### config.mk
export PLATFORM = ihp-sg13g2
export DESIGN_NAME = sigmoid_inverse
export DESIGN_NICKNAME = d
export VERILOG_FILES = /design/src/rtl/sigmoid_inverse.sv
export SDC_FILE = /design/constraint.sdc
export NUM_CORES = 1
export LEC_CHECK = 0
export ABC_AREA = 1
export BUFFER_PORTS_ARGS = -buffer_cell sg13g2_buf_2
export CAP_MARGIN = 20
export CELL_PAD_IN_SITES_DETAIL_PLACEMENT = 2
export CELL_PAD_IN_SITES_GLOBAL_PLACEMENT = 2
export CORE_AREA = 20 20 141 144
export CTS_CLUSTER_DIAMETER = 30
export CTS_CLUSTER_SIZE = 7
export DETAILED_ROUTE_END_ITERATION = 12
export DIE_AREA = 0 0 161 164
export GPL_TIMING_DRIVEN = 0
export PLACE_DENSITY = 0.83
export SLEW_MARGIN = 20
export SYNTH_ARGS = -nofsm -noshare
export SYNTH_HDL_FRONTEND = slang
export SYNTH_SLANG_ARGS = --single-unit
### constraint.sdc
create_clock -name clk -period 7.2 [get_ports clk]
set_input_delay 1.08 -clock clk [delete_from_list [all_inputs] [get_ports clk]]
set_output_delay 1.08 -clock clk [all_outputs]
set_load 0.005 [all_outputs]
### src/rtl/sigmoid_inverse.sv
`default_nettype none
// +--------------------------------------------------------------------------+
// | sigmoid_inverse : Q4.12 logit recovery from a sigmoid output using a     |
// |   fixed-latency binary search over a 29-entry breakpoint ROM; optional   |
// |   in-segment linear interpolation when SIGMOID_INV_INTERP_EN is defined. |
// | Revision: 1.0                                                            |
// +--------------------------------------------------------------------------+
module sigmoid_inverse (
  input  logic        clk,
  input  logic        rst,
  input  logic        start,
  input  logic [15:0] y_in,
  output logic        busy,
  output logic        done,
  output logic [15:0] x_out,
  output logic        sat_lo,
  output logic        sat_hi
);

  localparam logic [3:0] SEARCH_LAST = 4'd4;
  localparam logic [3:0] DIV_LAST    = 4'd10;
  localparam logic [4:0] K_MAX       = 5'd28;

  typedef enum logic [2:0] {
    ST_IDLE   = 3'd0,
    ST_CHECK  = 3'd1,
    ST_SEARCH = 3'd2,
`ifdef SIGMOID_INV_INTERP_EN
    ST_DIV    = 3'd3,
`endif
    ST_DONE   = 3'd4
  } state_t;

  state_t      state;
  state_t      state_next;
  logic        finish;

  logic [15:0] y_r;
  logic [4:0]  lo;
  logic [4:0]  hi;
  logic [3:0]  cnt;
  logic        run_sat_lo;
  logic        run_sat_hi;

  // T[k] = round(4096 / (1 + exp(-(k-14)/2)))
  function automatic logic [12:0] bp(input logic [4:0] idx);
    case (idx)
      5'd0:  bp = 13'd4;
      5'd1:  bp = 13'd6;
      5'd2:  bp = 13'd10;
      5'd3:  bp = 13'd17;
      5'd4:  bp = 13'd27;
      5'd5:  bp = 13'd45;
      5'd6:  bp = 13'd74;
      5'd7:  bp = 13'd120;
      5'd8:  bp = 13'd194;
      5'd9:  bp = 13'd311;
      5'd10: bp = 13'd488;
      5'd11: bp = 13'd747;
      5'd12: bp = 13'd1102;
      5'd13: bp = 13'd1546;
      5'd14: bp = 13'd2048;
      5'd15: bp = 13'd2550;
      5'd16: bp = 13'd2994;
      5'd17: bp = 13'd3349;
      5'd18: bp = 13'd3608;
      5'd19: bp = 13'd3785;
      5'd20: bp = 13'd3902;
      5'd21: bp = 13'd3976;
      5'd22: bp = 13'd4022;
      5'd23: bp = 13'd4051;
      5'd24: bp = 13'd4069;
      5'd25: bp = 13'd4079;
      5'd26: bp = 13'd4086;
      5'd27: bp = 13'd4090;
      5'd28: bp = 13'd4092;
      default: bp = 13'd0;
    endcase
  endfunction

  // Segment index k-14 in 5-bit two's complement; placed above 11 fraction
  // bits this is exactly (k-14)*2048 as a Q4.12 value.
  function automatic logic [4:0] seg(input logic [4:0] k);
    seg = k - 5'd14;
  endfunction

  // Table-end checks
  logic w_below;
  logic w_above;
  assign w_below = $signed(y_r) <  $signed({3'b000, bp(5'd0)});
  assign w_above = $signed(y_r) >= $signed({3'b000, bp(K_MAX)});

  // One binary-search step
  logic [5:0] w_sum;
  logic [4:0] w_mid;
  logic       w_go_right;
  logic       w_can_step;
  logic [4:0] w_lo_step;
  logic [4:0] w_hi_step;

  assign w_sum      = {1'b0, lo} + {1'b0, hi};
  assign w_mid      = w_sum[5:1];
  assign w_go_right = $signed({3'b000, bp(w_mid)}) <= $signed(y_r);
  assign w_can_step = (hi - lo) > 5'd1;
  assign w_lo_step  = (w_can_step &&  w_go_right) ? w_mid : lo;
  assign w_hi_step  = (w_can_step && !w_go_right) ? w_mid : hi;

`ifdef SIGMOID_INV_INTERP_EN
  // Restoring divider: remainder stays below the segment width (< 512),
  // so each step is a shift, a compare and a conditional subtract.
  logic [12:0] rem;
  logic [10:0] quo;
  logic [12:0] w_t_lo;
  logic [12:0] w_t_hi;
  logic [12:0] w_div;
  logic [12:0] w_rem_cur;
  logic [12:0] w_rem_sh;
  logic        w_ge;
  logic [12:0] w_rem_next;
  logic [10:0] w_quo_next;
  logic [10:0] w_frac;

  assign w_t_lo     = bp(lo);
  assign w_t_hi     = bp(lo + 5'd1);
  assign w_div      = w_t_hi - w_t_lo;
  assign w_rem_cur  = (cnt == 4'd0) ? (y_r[12:0] - w_t_lo) : rem;
  assign w_rem_sh   = {w_rem_cur[11:0], 1'b0};
  assign w_ge       = w_rem_sh >= w_div;
  assign w_rem_next = w_ge ? (w_rem_sh - w_div) : w_rem_sh;
  assign w_quo_next = {quo[9:0], w_ge};
  assign w_frac     = (run_sat_lo || run_sat_hi) ? 11'd0 : w_quo_next;
`endif

  always_ff @(posedge clk) begin
    if (rst) begin
      state <= ST_IDLE;
    end else begin
      state <= state_next;
    end
  end

  always_comb begin
    state_next = state;
    finish     = 1'b0;
    case (state)
      ST_IDLE:   if (start) state_next = ST_CHECK;
      ST_CHECK:  state_next = ST_SEARCH;
      ST_SEARCH: begin
        if (cnt == SEARCH_LAST) begin
`ifdef SIGMOID_INV_INTERP_EN
          state_next = ST_DIV;
`else
          state_next = ST_DONE;
          finish     = 1'b1;
`endif
        end
      end
`ifdef SIGMOID_INV_INTERP_EN
      ST_DIV: begin
        if (cnt == DIV_LAST) begin
          state_next = ST_DONE;
          finish     = 1'b1;
        end
      end
`endif
      ST_DONE:   state_next = ST_IDLE;
      default:   state_next = ST_IDLE;
    endcase
  end

  assign busy = (state != ST_IDLE);
  assign done = (state == ST_DONE);

  always_ff @(posedge clk) begin
    if (rst) begin
      y_r        <= 16'd0;
      lo         <= 5'd0;
      hi         <= 5'd0;
      cnt        <= 4'd0;
      run_sat_lo <= 1'b0;
      run_sat_hi <= 1'b0;
      x_out      <= 16'd0;
      sat_lo     <= 1'b0;
      sat_hi     <= 1'b0;
`ifdef SIGMOID_INV_INTERP_EN
      rem        <= 13'd0;
      quo        <= 11'd0;
`endif
    end else begin
      case (state)
        ST_IDLE: begin
          if (start) y_r <= y_in;
        end
        ST_CHECK: begin
          cnt <= 4'd0;
          // Saturated runs collapse lo==hi so the search holds for 5 cycles
          if (w_below) begin
            run_sat_lo <= 1'b1;
            run_sat_hi <= 1'b0;
            lo         <= 5'd0;
            hi         <= 5'd0;
          end else if (w_above) begin
            run_sat_lo <= 1'b0;
            run_sat_hi <= 1'b1;
            lo         <= K_MAX;
            hi         <= K_MAX;
          end else begin
            run_sat_lo <= 1'b0;
            run_sat_hi <= 1'b0;
            lo         <= 5'd0;
            hi         <= K_MAX;
          end
        end
        ST_SEARCH: begin
          lo  <= w_lo_step;
          hi  <= w_hi_step;
          cnt <= (cnt == SEARCH_LAST) ? 4'd0 : cnt + 4'd1;
        end
`ifdef SIGMOID_INV_INTERP_EN
        ST_DIV: begin
          rem <= w_rem_next;
          quo <= w_quo_next;
          cnt <= cnt + 4'd1;
        end
`endif
        default: ;
      endcase

      if (finish) begin
`ifdef SIGMOID_INV_INTERP_EN
        x_out <= {seg(lo), w_frac};
`else
        x_out <= {seg(w_lo_step), 11'd0};
`endif
        sat_lo <= run_sat_lo;
        sat_hi <= run_sat_hi;
      end
    end
  end

endmodule
`default_nettype wire
Word-level counts from Yosys, hierarchy flattened
Memory sizes are Yosys's and may differ from the RTL's.
Index checks and enable logic that the tools add are counted.

storage, ports and cells
  bits in read-only memories = 384
  output and inout bits = 20
  word-level logic and storage cells = 52
  register bits = 42
  bits of input ports = 19
  memories = 1

memory list
  memory           words  width  rd ports  clocked after Yosys merged registers in  wr ports  line  source
  (no name shown)  32     12     1         0                                        0         47    case (idx)

cells by class
  reductions and logical operators = 9
  equality and inequality tests = 7
  multiplexer cells = 17
  magnitude comparators = 4
  $add $sub $neg = 4

operators with widths
  cell                  count
  $mux 5                5
  $pmux 5 s2            2
  $ge 16x13->1 const B  1
  $le 14x16->1          1
  $lt 16x4->1 const B   1
  $pmux 3 s3            1
  $pmux 4 s2            1
  $add 5x5->6           1
  $mux 3                2
  $ne 2x2->1 const B    3
  $reduce_and 2->1      3
  $gt 5x1->1 const B    1
  $mux 1                5
  $sub 5x4->5 const B   1
  $sub 5x5->5           1
  $add 4x1->4 const B   1
  $eq 4x3->1 const B    1
  $mux 4                1
  $eq 3x1->1 const B    1
  $eq 3x2->1 const B    1
  $eq 3x3->1 const B    1
  $logic_not 3->1       1
  $reduce_bool 3->1     1
  $logic_and 1x1->1     2
  2 further kinds       2

Logic depth before layout (Yosys ltp)
Gate-level depths: netlist of the first run.
An unclocked memory read counts as a cell.

  word-level depth = 7
  gate-level depth with buffers = 35
  gate-level depth less buffers = 35

Least setup slack after synthesis of the first run
No wires, ideal clock.

  path kind = register -> register
  start = reg lo[1]
  end = reg x_out[15]
  path buffers = 1
  data arrival time = 2.295 ns
  period minus slack after synthesis = 2.413 ns
  setup time = 0.118 ns
  cell stages (with the launch flop) = 34
  setup slack = 4.787 ns
  data required time = 7.082 ns
  cell sequence = dfrbpq_1 > xor2_1 > nand2_2 > nand2_2 > nand2_2 > nand2_1 > nand2b_1 > nand2_2 > buf_4 > inv_1 > nand2_1 > nand3_1 > nand2_1 > nand2_2 > xnor2_1 > nand2_1 > nor2_2 > nand2_2 > nand2_2 > nand2_2 > nand2_2 > nand2_2 > nand2_2 > nand2_2 > nand2_2 > nand2_2 > nand2_2 > nand2_2 > nand2_2 > inv_2 > nor2_2 > nand3_1 > nor2b_2 > nor2b_2

on the way
  longest elaborated chain between the ends = 6
  elaborated cells between the ends (all ways) = 8
  those cells by class = add/sub (3); order compare (2); mux (1); reduce/logical (1); memory (1)

RTL lines
  element                   line  source
  start: declaration        39    logic [4:0] lo;
  start signal: assignment  215   lo <= w_lo_step;
  $add 5x5->6               101   assign w_sum = {1'b0, lo} + {1'b0, hi};
  $mem_v2 32x12             --
  $le 14x16->1              103   assign w_go_right = $signed({3'b000, bp(w_mid)}) <= $signed(y_r);
  $logic_and 1x1->1         105   assign w_lo_step = (w_can_step && w_go_right) ? w_mid : lo;
  $mux 5 *                  105
  $sub 5x4->5 *             84    seg = k - 5'd14;
  end signal: assignment    233   x_out <= {seg(w_lo_step), 11'd0};
  end: declaration          15    output logic [15:0] x_out,

Every way passes the cells marked *; elsewhere a longest branch is shown, timed or not.
A chain may end at the register's enable or synchronous reset.

Final worst setup path of the first run
Ends and elaborated chain as after synthesis.

==> results of run 1 <==
==> cells by family after synthesis <==
kind of cell	synth area share [%]
buffers and inverters	8.52
XOR/XNOR	3.64
flip-flops	36.9
AO/OA/AOI/OAI	17.1
AND/OR/NAND/NOR	33.6
other	0.260
==> cell usage in the layout (no fill, tap or decap), types with 3 or more instances in the layout <==
cell	n
inv_1	54
nand2_2	36
nor3_2	3
tiehi	42
nor2_1	34
xor2_1	3
buf_4	11
nand2_1	65
tielo	11
a21oi_1	55
a21oi_2	3
xnor2_1	11
buf_2	27
o21ai_1	39
nor3_1	4
nand2b_1	11
nand4_1	6
buf_1	34
and2_1	4
a22oi_1	4
inv_2	4
nor4_1	4
nor2_2	6
nor2b_2	4
dfrbpq_1	42
nand3_1	30
==> where the power goes <==
part / switching [mW] / internal, mW / total [mW]
Clock: 0.0591 / 0.0485 / 0.108
Combinational: 0.133 / 0.0705 / 0.203
Sequential: 0.00873 / 0.333 / 0.342
Total: 0.200 / 0.452 / 0.653
==> synth_stat cells <==
| cell type | n |
|---|---|
| inv_4 | 1 |
| nor2_1 | 34 |
| nor3_2 | 3 |
| xor2_1 | 3 |
| nor3_1 | 4 |
| buf_1 | 20 |
| inv_1 | 48 |
| and3_1 | 1 |
| tielo | 1 |
| tiehi | 1 |
| nand2_1 | 65 |
| and2_1 | 4 |
| inv_2 | 4 |
| nor2b_1 | 2 |
| a21oi_1 | 55 |
| o21ai_1 | 39 |
| a221oi_1 | 1 |
| nand3b_1 | 1 |
| xnor2_1 | 11 |
| nor4_1 | 4 |
| dfrbpq_1 | 42 |
| nand4_1 | 6 |
| nand2_2 | 36 |
| a22oi_1 | 4 |
| nand2b_1 | 11 |
| buf_4 | 2 |
| nor2b_2 | 4 |
| a21oi_2 | 3 |
| nor2_2 | 6 |
| nand3_1 | 30 |
==> metal layers <==
metal	vias to the layer above	global-route usage (%)
Metal5	-	0
Metal4	0	0.0352
Metal3	44	11.3
Metal2	1408	19.0
Metal1	1642	-
==> layout make-up <==
type / count / area, µm²
Buffer: 22 / 174
Clock buffer: 9 / 131
Clock inverter: 6 / 32.7
Fill cell: 1041 / 8120
Inverter: 53 / 301
Multi-Input combinational cell: 327 / 3030
Sequential cell: 42 / 2060
Tie cell: 53 / 385
Timing Repair Buffer: 41 / 347
==> critical path: cells and delay by family (launching register included) <==
| kind | cells | cell delay, ns |
|---|---|---|
| AND/OR/NAND/NOR | 23 | 1.95 |
| XOR/XNOR | 2 | 0.39 |
| flip-flops | 1 | 0.25 |
| buffers and inverters | 3 | 0.54 |
==> per-stage QoR <==
step / worst slack, ns / cell area, µm² / std cells / power, mW / utilization (%)
2_1_floorplan: 4.79 / 5950 / 497 / 0.494 / -
3_3_place_gp: 4.24 / 6190 / 524 / 0.537 / 42.5
3_5_place_dp: 4.00 / 6290 / 538 / 0.548 / 43.2
4_1_cts: 3.96 / 6460 / 553 / 0.656 / 44.3
5_1_grt: 3.65 / 6460 / 553 / 0.690 / 44.3
6_report: 3.98 / 6460 / 553 / 0.653 / 44.3
==> worst max path at each step <==
stage | from | endpoint | cells past startpoint | slack (ns)
2_1_floorplan | lo[1]$_SDFFE_PP0P_ | x_out[15]$_SDFFE_PP0P_ | 33 | 4.79
3_3_place_gp | lo[1]$_SDFFE_PP0P_ | x_out[15]$_SDFFE_PP0P_ | 23 | 4.24
3_5_place_dp | lo[1]$_SDFFE_PP0P_ | x_out[15]$_SDFFE_PP0P_ | 34 | 4.00
4_1_cts | lo[1]$_SDFFE_PP0P_ | x_out[15]$_SDFFE_PP0P_ | 34 | 3.96
5_1_grt | lo[1]$_SDFFE_PP0P_ | x_out[15]$_SDFFE_PP0P_ | 34 | 3.65
6_report | lo[1]$_SDFFE_PP0P_ | x_out[15]$_SDFFE_PP0P_ | 28 | 3.98
==> sequential cells by signal, indices dropped and copies added (netlist names) <==
register / count
run_sat_hi: 1
lo: 5
x_out: 5
sat_hi: 1
hi: 5
run_sat_lo: 1
state: 3
cnt: 4
y_r: 16
sat_lo: 1
==> results.toml, run 1 <==
[clock_tree]
cts_buffers = 9
clkLatencyLatePin_ns = 0.23
cts_root_buf = "buf_4"
cts_resized = 0
cts_sinks = 42
clk_pin_slew_ns = 0.05
ctsHtreeMaxLevel = 3
cts_buffer_depth = 2
cts_tree = "done"
cts_setup_buffers = 0
postCtsHoldBufs = 0

[critical_path]
critPathLaunchType = "flip-flop"
critPathMaxStageDelay_ns = 0.26
rr_startpoint = "lo[1]$_SDFFE_PP0P_"
slowest_stage = "xor2_1"
r2r_end = "x_out[15]$_SDFFE_PP0P_"
endpoint_kind = "flip-flop"
cp_common_cell = "nand2_2"
rr_worst_depth = 28
arrival_ns = 3.34
worstPathRequired_ns = 7.32
cp_max_fo = 8
rrSetupSlack_ns = 3.98
worstSetupPathType = "flip-flop to flip-flop"

[sta]
fmax_mhz = 311
worst_pin_slew_ns = 0.429
finalCritPeriodShare_pct = 44.7
holdWs_ns = 0.298
slew_violations = 0
slew_headroom_pct = 82.9
finalSetupTns_ns = 0
clock_skew_ns = 0.00671
drv_fanout = 0
finalSetupViolCount = 0
hold_violations = 0
rsz0062_at_grt = "no"
period_minus_slack_ns = 3.22

[drt]
viasPerCell = 5.59
wl_metal3_um = 5880
wl_metal2_um = 7650
routedWlPerCell_um = 25.0
drcViolationCount = 0
highest_layer = "Metal4"
vias = 3094
drt_iter0_drc = 124
route.metal4.wl_um = 315
ant_nets = 0
routed_wl_um = 13800
drt-pass1-iter-count = 4

[synthesis]
synth_largest_area_cell = "dfrbpq_1"
netlist_area_um2 = 5580
synth_top_area_share_pct = 36.9
synth_area_leaders = "dfrbpq_1 37%, a21oi_1 8.9%, nand2_1 8.5%"
ys_types = 30
syn_avg_cell_area_um2 = 12.5
ys_warn_count = 1
ys_ff_latch = 42
synthCells = 446
ys_seq_area_share_pct = 36.9

[placed_design]
dp_hpwl_um = 11500
gp_congestion = 0.488
io_buffers = 27

[die]
fp-row-count = 32
core_area_um2 = 14600
dieWidth_um = 161
nWellTaps = 0
die_area_um2 = 26400
start_util_pct = 38.3
ios = 39
die_h_um = 164

[global_route]
track_usage_pct = 7.33
grt_pass1_vias = 3391
grt_pass1_wl_um = 22000
grt_max_degree = 9
antenna_found_initial = 0
grt_overflow = 0

[layout]
drive_gt1_share_pct = 17.2
area_delta_synth_final_pct = 15.8
antenna_cells = 0
nets = 568

[run]
max_cap_viol_count = 0

[run_status]
status = "finished clean"

[hold_path]
hold_path_end = "sat_hi$_SDFFE_PP0P_"
hold_path_class = "flip-flop to flip-flop"
hp-start = "sat_hi$_SDFFE_PP0P_"
min_path_cells = 2

[power]
max-vdd-ir-drop_v = 0.00179
p_leak_nw = 515
power.density_nw_per_um2 = 101
Power figures use the tool's default switching activity.
==> run 2, diff against run 1 <==
CORE_AREA = 20 20 152 155   (was 20 20 141 144)
DIE_AREA = 0 0 172 175   (was 0 0 161 164)
PLACE_DENSITY = 0.73   (was 0.83)
clock period = 2.7 ns   (was 7.2 ns; I/O delays follow)
==> run 2 against run 1 <==
Compared with the run above: critical path depth rose by 3; combinational power rose to 3.5 times the previous value; clock skew rose by 0.00055 ns; worst setup slack got worse by 4.0 ns; non-clock buffer count rose by 51; sequential power rose to 2.7 times the previous value; register-to-register slack got worse by 4.0 ns; hold slack got worse by 0.0035 ns; core utilization fell by 3.3 points; die area rose by 14%; cell count rose by 9.2%; critical endpoint unchanged.
==> results.toml, run 2 (synthesis gave the netlist of run 1 again) <==
[layout]
final_common_cell = "buf_1"
largest_reg_flops = 16
nets = 619
antenna_cells = 0
n_fill_cell = 1276
largest_register = "y_r"
post-route-util_pct = 41.0
area_delta_synth_final_pct = 28.0
final_cell_mix = "69 x buf_1, 53 x nand2_2, 53 x a21oi_1"
drive_gt1_share_pct = 23.2

[global_route]
grt_overflow = 0
track_usage_pct = 6.88
grt_max_degree = 9
grt_pass1_wl_um = 23700
grt_pass1_vias = 3483
antenna_found_initial = 0

[critical_path]
cp_common_cell = "nand2_2"
worstPathRequired_ns = 2.82
endpoint_kind = "flip-flop"
arrival_ns = 2.82
critPathMaxStageDelay_ns = 0.23
rr_worst_depth = 31
slowest_stage = "dfrbpq_2"
critPathLaunchType = "flip-flop"
worstSetupPathType = "flip-flop to flip-flop"
cp_max_fo = 7

[sta]
fin_ws_ns = 0.00424
slew_headroom_pct = 84.6
slew_violations = 0
drv_fanout = 0
period_minus_slack_ns = 2.70
finalSetupTns_ns = 0
hold_violations = 0
rsz0062_at_grt = "yes"
finalCritPeriodShare_pct = 99.8
fmax_mhz = 371
holdWs_ns = 0.295
finalSetupViolCount = 0
clock_skew_ns = 0.00726
worst_pin_slew_ns = 0.387

[clock_tree]
cts_buffers = 9
cts_root_buf = "buf_4"
ctsHtreeMaxLevel = 3
cts_tree = "done"
clk_pin_slew_ns = 0.05
clkLatencyLatePin_ns = 0.24
cts_buffer_depth = 2
postCtsHoldBufs = 0
cts_sinks = 42

[drt]
viasPerCell = 5.37
drt-pass1-iter-count = 4
routedWlPerCell_um = 25.7
drt_iter0_drc = 118
routed_wl_um = 15500
vias = 3242
drcViolationCount = 0
ant_nets = 0

[die]
start_util_pct = 32.1
nWellTaps = 0
die_h_um = 175
fp-row-count = 35
dieWidth_um = 172
die_area_um2 = 30100
ios = 39
core_area_um2 = 17400

[power]
max-vdd-ir-drop_v = 0.00331
power_mw = 1.90
p_leak_nw = 651
power.density_nw_per_um2 = 267

[placed_design]
dp_hpwl_um = 11900
io_buffers = 27
dp_slack_ns = -0.520
gp_congestion = 0.497

[run_status]
status = "finished clean"

[run]
max_cap_viol_count = 0

[hold_path]
min_path_cells = 2
hold_path_class = "flip-flop to flip-flop"
## run 2: changes by cell type in the layout (fill, tap and decap cells not counted), moves of 3 or more
cell / delta
buf_1: +35
buf_2: +7
buf_8: +8
dfrbpq_1: -4
dfrbpq_2: +4
inv_1: -3
nand2_1: -17
nand2_2: +17
nor2_1: -3
nor2_2: +3
## run 2: cell type report
| type | count | area (µm²) | share of cell area [%] |
|---|---|---|---|
| repair buffers | 92 | 911 | 12.8 |
| flip-flops and latches | 42 | 2060 | 28.9 |
| clock buffers | 9 | 131 | 1.83 |
| multi-input cells | 327 | 3110 | 43.6 |
| inverters | 53 | 310 | 4.35 |
| clock inverters | 6 | 32.7 | 0.457 |
| tie cells | 53 | 385 | 5.39 |
| plain buffers | 22 | 192 | 2.69 |
## run 2: what timing repair did
item / in CTS / in global routing
setup endpoints to repair: 15 / 15
setup buffers: 21 / 30
resized for setup: 16 / 40
hold endpoints to repair: 0 / 0
pin swaps: 9 / 32
## run 2: path summary, 6_finish.rpt
check	end	slack, ns	startpoint
max	x_out[15]$_SDFFE_PP0P_	0.004	lo[2]$_SDFFE_PP0P_
min	y_r[14]$_SDFFE_PP0P_	0.29	y_r[14]$_SDFFE_PP0P_
max reg2reg	x_out[15]$_SDFFE_PP0P_	0.004	lo[2]$_SDFFE_PP0P_
min reg2reg	y_r[14]$_SDFFE_PP0P_	0.29	y_r[14]$_SDFFE_PP0P_
## run 2: metrics by stage
| step | instances | cell area (µm²) |
|---|---|---|
| after CTS | 574 | 6690 |
| after floorplan | 497 | 5950 |
| after global placement | 524 | 6190 |
| after global routing | 604 | 7140 |
| final | 604 | 7140 |
| after detailed placement | 538 | 6290 |
## run 2: routing by layer
layer	part of all wire (%)	wire (µm)	vias to the layer above	GRT usage, %
Metal1	-	-	1747	-
Metal2	60	9350	1469	18.5
Metal3	39	6000	26	9.90
Metal4	1.1	176	0	0
Metal5	0	0	-	0
## run 2: critical path: cells and delay by family (launching register included)
| family | cells | cell delay (ns) |
|---|---|---|
| compound gates | 1 | 0.09 |
| xor+xnor | 3 | 0.34 |
| buf+inv | 4 | 0.37 |
| flops | 1 | 0.23 |
| simple gates | 23 | 1.53 |
## run 2: where the power goes
part / total, mW / internal [mW] / switching, mW
Clock: 0.286 / 0.129 / 0.156
Combinational: 0.705 / 0.291 / 0.414
Sequential: 0.912 / 0.889 / 0.0230
==> run 3, diff against run 2 <==
CELL_PAD_IN_SITES_DETAIL_PLACEMENT = 0   (was 2)
CELL_PAD_IN_SITES_GLOBAL_PLACEMENT = 1   (was 2)
CORE_AREA = 20 20 138 141   (was 20 20 152 155)
DIE_AREA = 0 0 158 161   (was 0 0 172 175)
PLACE_DENSITY = 0.74   (was 0.73)
==> run 3 against run 2 <==
Compared with the run above: core utilization is 10 points higher; clock-buffer cell count did not move; total power shrank 3.0%; first-iteration DRC count increased by 48%; die area shrank 15%; combinational power shrank 7.5%; flip-flop and latch count did not move; wire length fell by 21%; register-to-register slack better by 0.06 ns; sequential share of layout area increased by 0.33 points.
==> results.toml, run 3 (synthesis gave the netlist of run 1 again) <==
[drt]
routedWlPerCell_um = 20.5
drt-pass1-iter-count = 4
vias = 3149
ant_nets = 0
routed_wl_um = 12300
viasPerCell = 5.25
drt_iter0_drc = 175
drcViolationCount = 0

[sta]
clock_skew_ns = 0.00966
fin_ws_ns = 0.0637
fmax_mhz = 379
finalSetupViolCount = 0
worst_pin_slew_ns = 0.382
rsz0062_at_grt = "yes"
hold_violations = 0
period_minus_slack_ns = 2.64
finalCritPeriodShare_pct = 97.6
drv_fanout = 0
slew_violations = 0
holdWs_ns = 0.292
slew_headroom_pct = 84.8

[layout]
final_cell_mix = "73 x buf_1, 52 x inv_1, 51 x nand2_1"
final_common_cell = "buf_1"
antenna_cells = 0
area_delta_synth_final_pct = 26.5
drive_gt1_share_pct = 23.2
multi_input_area_um2 = 3160
largest_reg_flops = 16
regArea_um2 = 2060
nets = 615
fin_area_um2 = 7060
post-route-util_pct = 51.2
largest_register = "y_r"
n_fill_cell = 866

[clock_tree]
cts_root_buf = "buf_4"
cts_buffers = 9
cts_sinks = 42
postCtsHoldBufs = 0
cts_buffer_depth = 2
clkLatencyLatePin_ns = 0.23
cts_tree = "done"
clk_pin_slew_ns = 0.04
ctsHtreeMaxLevel = 3

[placed_design]
dp_hpwl_um = 9610
place_area_um2 = 6290
dp_slack_ns = -0.366
gp_congestion = 0.502
io_buffers = 27

[hold_path]
hold_path_class = "flip-flop to flip-flop"
hp-start = "y_r[13]$_SDFFE_PP0P_"
min_path_cells = 2
hold_path_end = "y_r[13]$_SDFFE_PP0P_"

[global_route]
grt_pass1_vias = 3124
grt_max_degree = 9
grt_pass1_wl_um = 18900
antenna_found_initial = 0
track_usage_pct = 6.55
grt_overflow = 0

[run]
max_cap_viol_count = 0

[critical_path]
critPathLaunchType = "flip-flop"
arrival_ns = 2.75
cp-startpoint = "lo[1]$_SDFFE_PP0P_"
rr_worst_depth = 27
worstSetupPathType = "flip-flop to flip-flop"
worstPathRequired_ns = 2.81
r2r_end = "x_out[15]$_SDFFE_PP0P_"
endpoint_kind = "flip-flop"
cp_num_buf_inv = 2
crit_family = "simple AND/OR/NAND/NOR gates"
slowest_stage = "dfrbpq_2"
cp_common_cell = "nand2_2"
rrSetupSlack_ns = 0.06
cp_max_fo = 7
critPathMaxStageDelay_ns = 0.21
rr_startpoint = "lo[1]$_SDFFE_PP0P_"

[power]
p_int_mw = 1.28
p_leak_nw = 443
pwr-share-seq_pct = 49.4
clkPwrFrac_pct = 15.3
sw_frac_of_total_pct = 30.4
max-vdd-ir-drop_v = 0.00347
power_mw = 1.85
p_sw_mw = 0.561
pwr-share-comb_pct = 35.3
power.density_nw_per_um2 = 262

[die]
ios = 39
fp-row-count = 31
start_util_pct = 40.5
core_area_um2 = 13800
nWellTaps = 0
die_h_um = 161
die_area_um2 = 25400
dieWidth_um = 158

[run_status]
status = "finished clean"
-- run 3: what timing repair did --
item                                    4_1_cts  5_1_grt
endpoints found under the hold margin         0        0
resized for setup                             9       44
endpoints found under the setup margin       15       15
pin swaps                                     4       39
setup buffers                                12       36
cloned                                        0        0
-- run 3: worst max-delay path by stage --
stage,end,slack (ns),cells after the start
after CTS,x_out[15]$_SDFFE_PP0P_,0.002,34
after detailed placement,x_out[15]$_SDFFE_PP0P_,-0.37,34
after floorplan,x_out[15]$_SDFFE_PP0P_,0.29,33
final,x_out[15]$_SDFFE_PP0P_,0.06,27
after global routing,x_out[15]$_SDFFE_PP0P_,-0.13,26
after global placement,x_out[15]$_SDFFE_PP0P_,-0.21,29
-- run 3: stage by stage --
step	setup TNS, ns	cells
after floorplan	0	497
final	0	600
after CTS	0	565
after global placement	-1.47	524
after detailed placement	-3.53	538
after global routing	-0.494	600
-- run 3: power by group through the flow --
stage	Combinational (mW)	Clock [mW]	Sequential, mW
6_report	0.652	0.282	0.911
5_1_grt	0.721	0.316	0.913
4_1_cts	0.541	0.288	0.910
3_5_place_dp	0.520	0	0.921
3_3_place_gp	0.509	0	0.921
2_1_floorplan	0.404	0	0.914
-- run 3: routing by layer --
metal   global-route usage (%)  part of all wire, %  vias up  routed length (µm)
Metal5                       0                    0        -                   0
Metal4                   0.124                  2.9        0                 362
Metal2                    16.0                   54     1369                6580
Metal1                       -                    -     1729                   -
Metal3                    10.6                   44       51                5360
-- run 3: area by class of cell --
cell class,count,area share [%]
Tie cell,53,5.45
Timing Repair Buffer,88,11.3
Inverter,53,4.37
Buffer,22,2.60
Clock buffer,9,1.85
Clock inverter,6,0.463
Multi-Input combinational cell,327,44.7
Sequential cell,42,29.3
-- run 3: worst reg2reg max path: stages (launching register included) --
cell,delay (ns)
dfrbpq_2,0.21
xor2_1,0.15
nand2_2,0.08
nand2_2,0.05
xnor2_1,0.12
buf_2,0.14
nor2_2,0.10
nor2_2,0.08
nand2_1,0.05
nand2_1,0.07
a21oi_1,0.11
nand2b_2,0.13
nand2b_1,0.07
nand4_1,0.15
nor3_2,0.16
nand2_2,0.08
nand2_2,0.03
nand2_2,0.04
nand2_2,0.04
nand2_2,0.09
nand2_2,0.12
nand2_2,0.09
nand2_2,0.06
inv_2,0.04
nor2_2,0.07
nand3_1,0.08
nor2b_2,0.10
nor2b_2,0.04
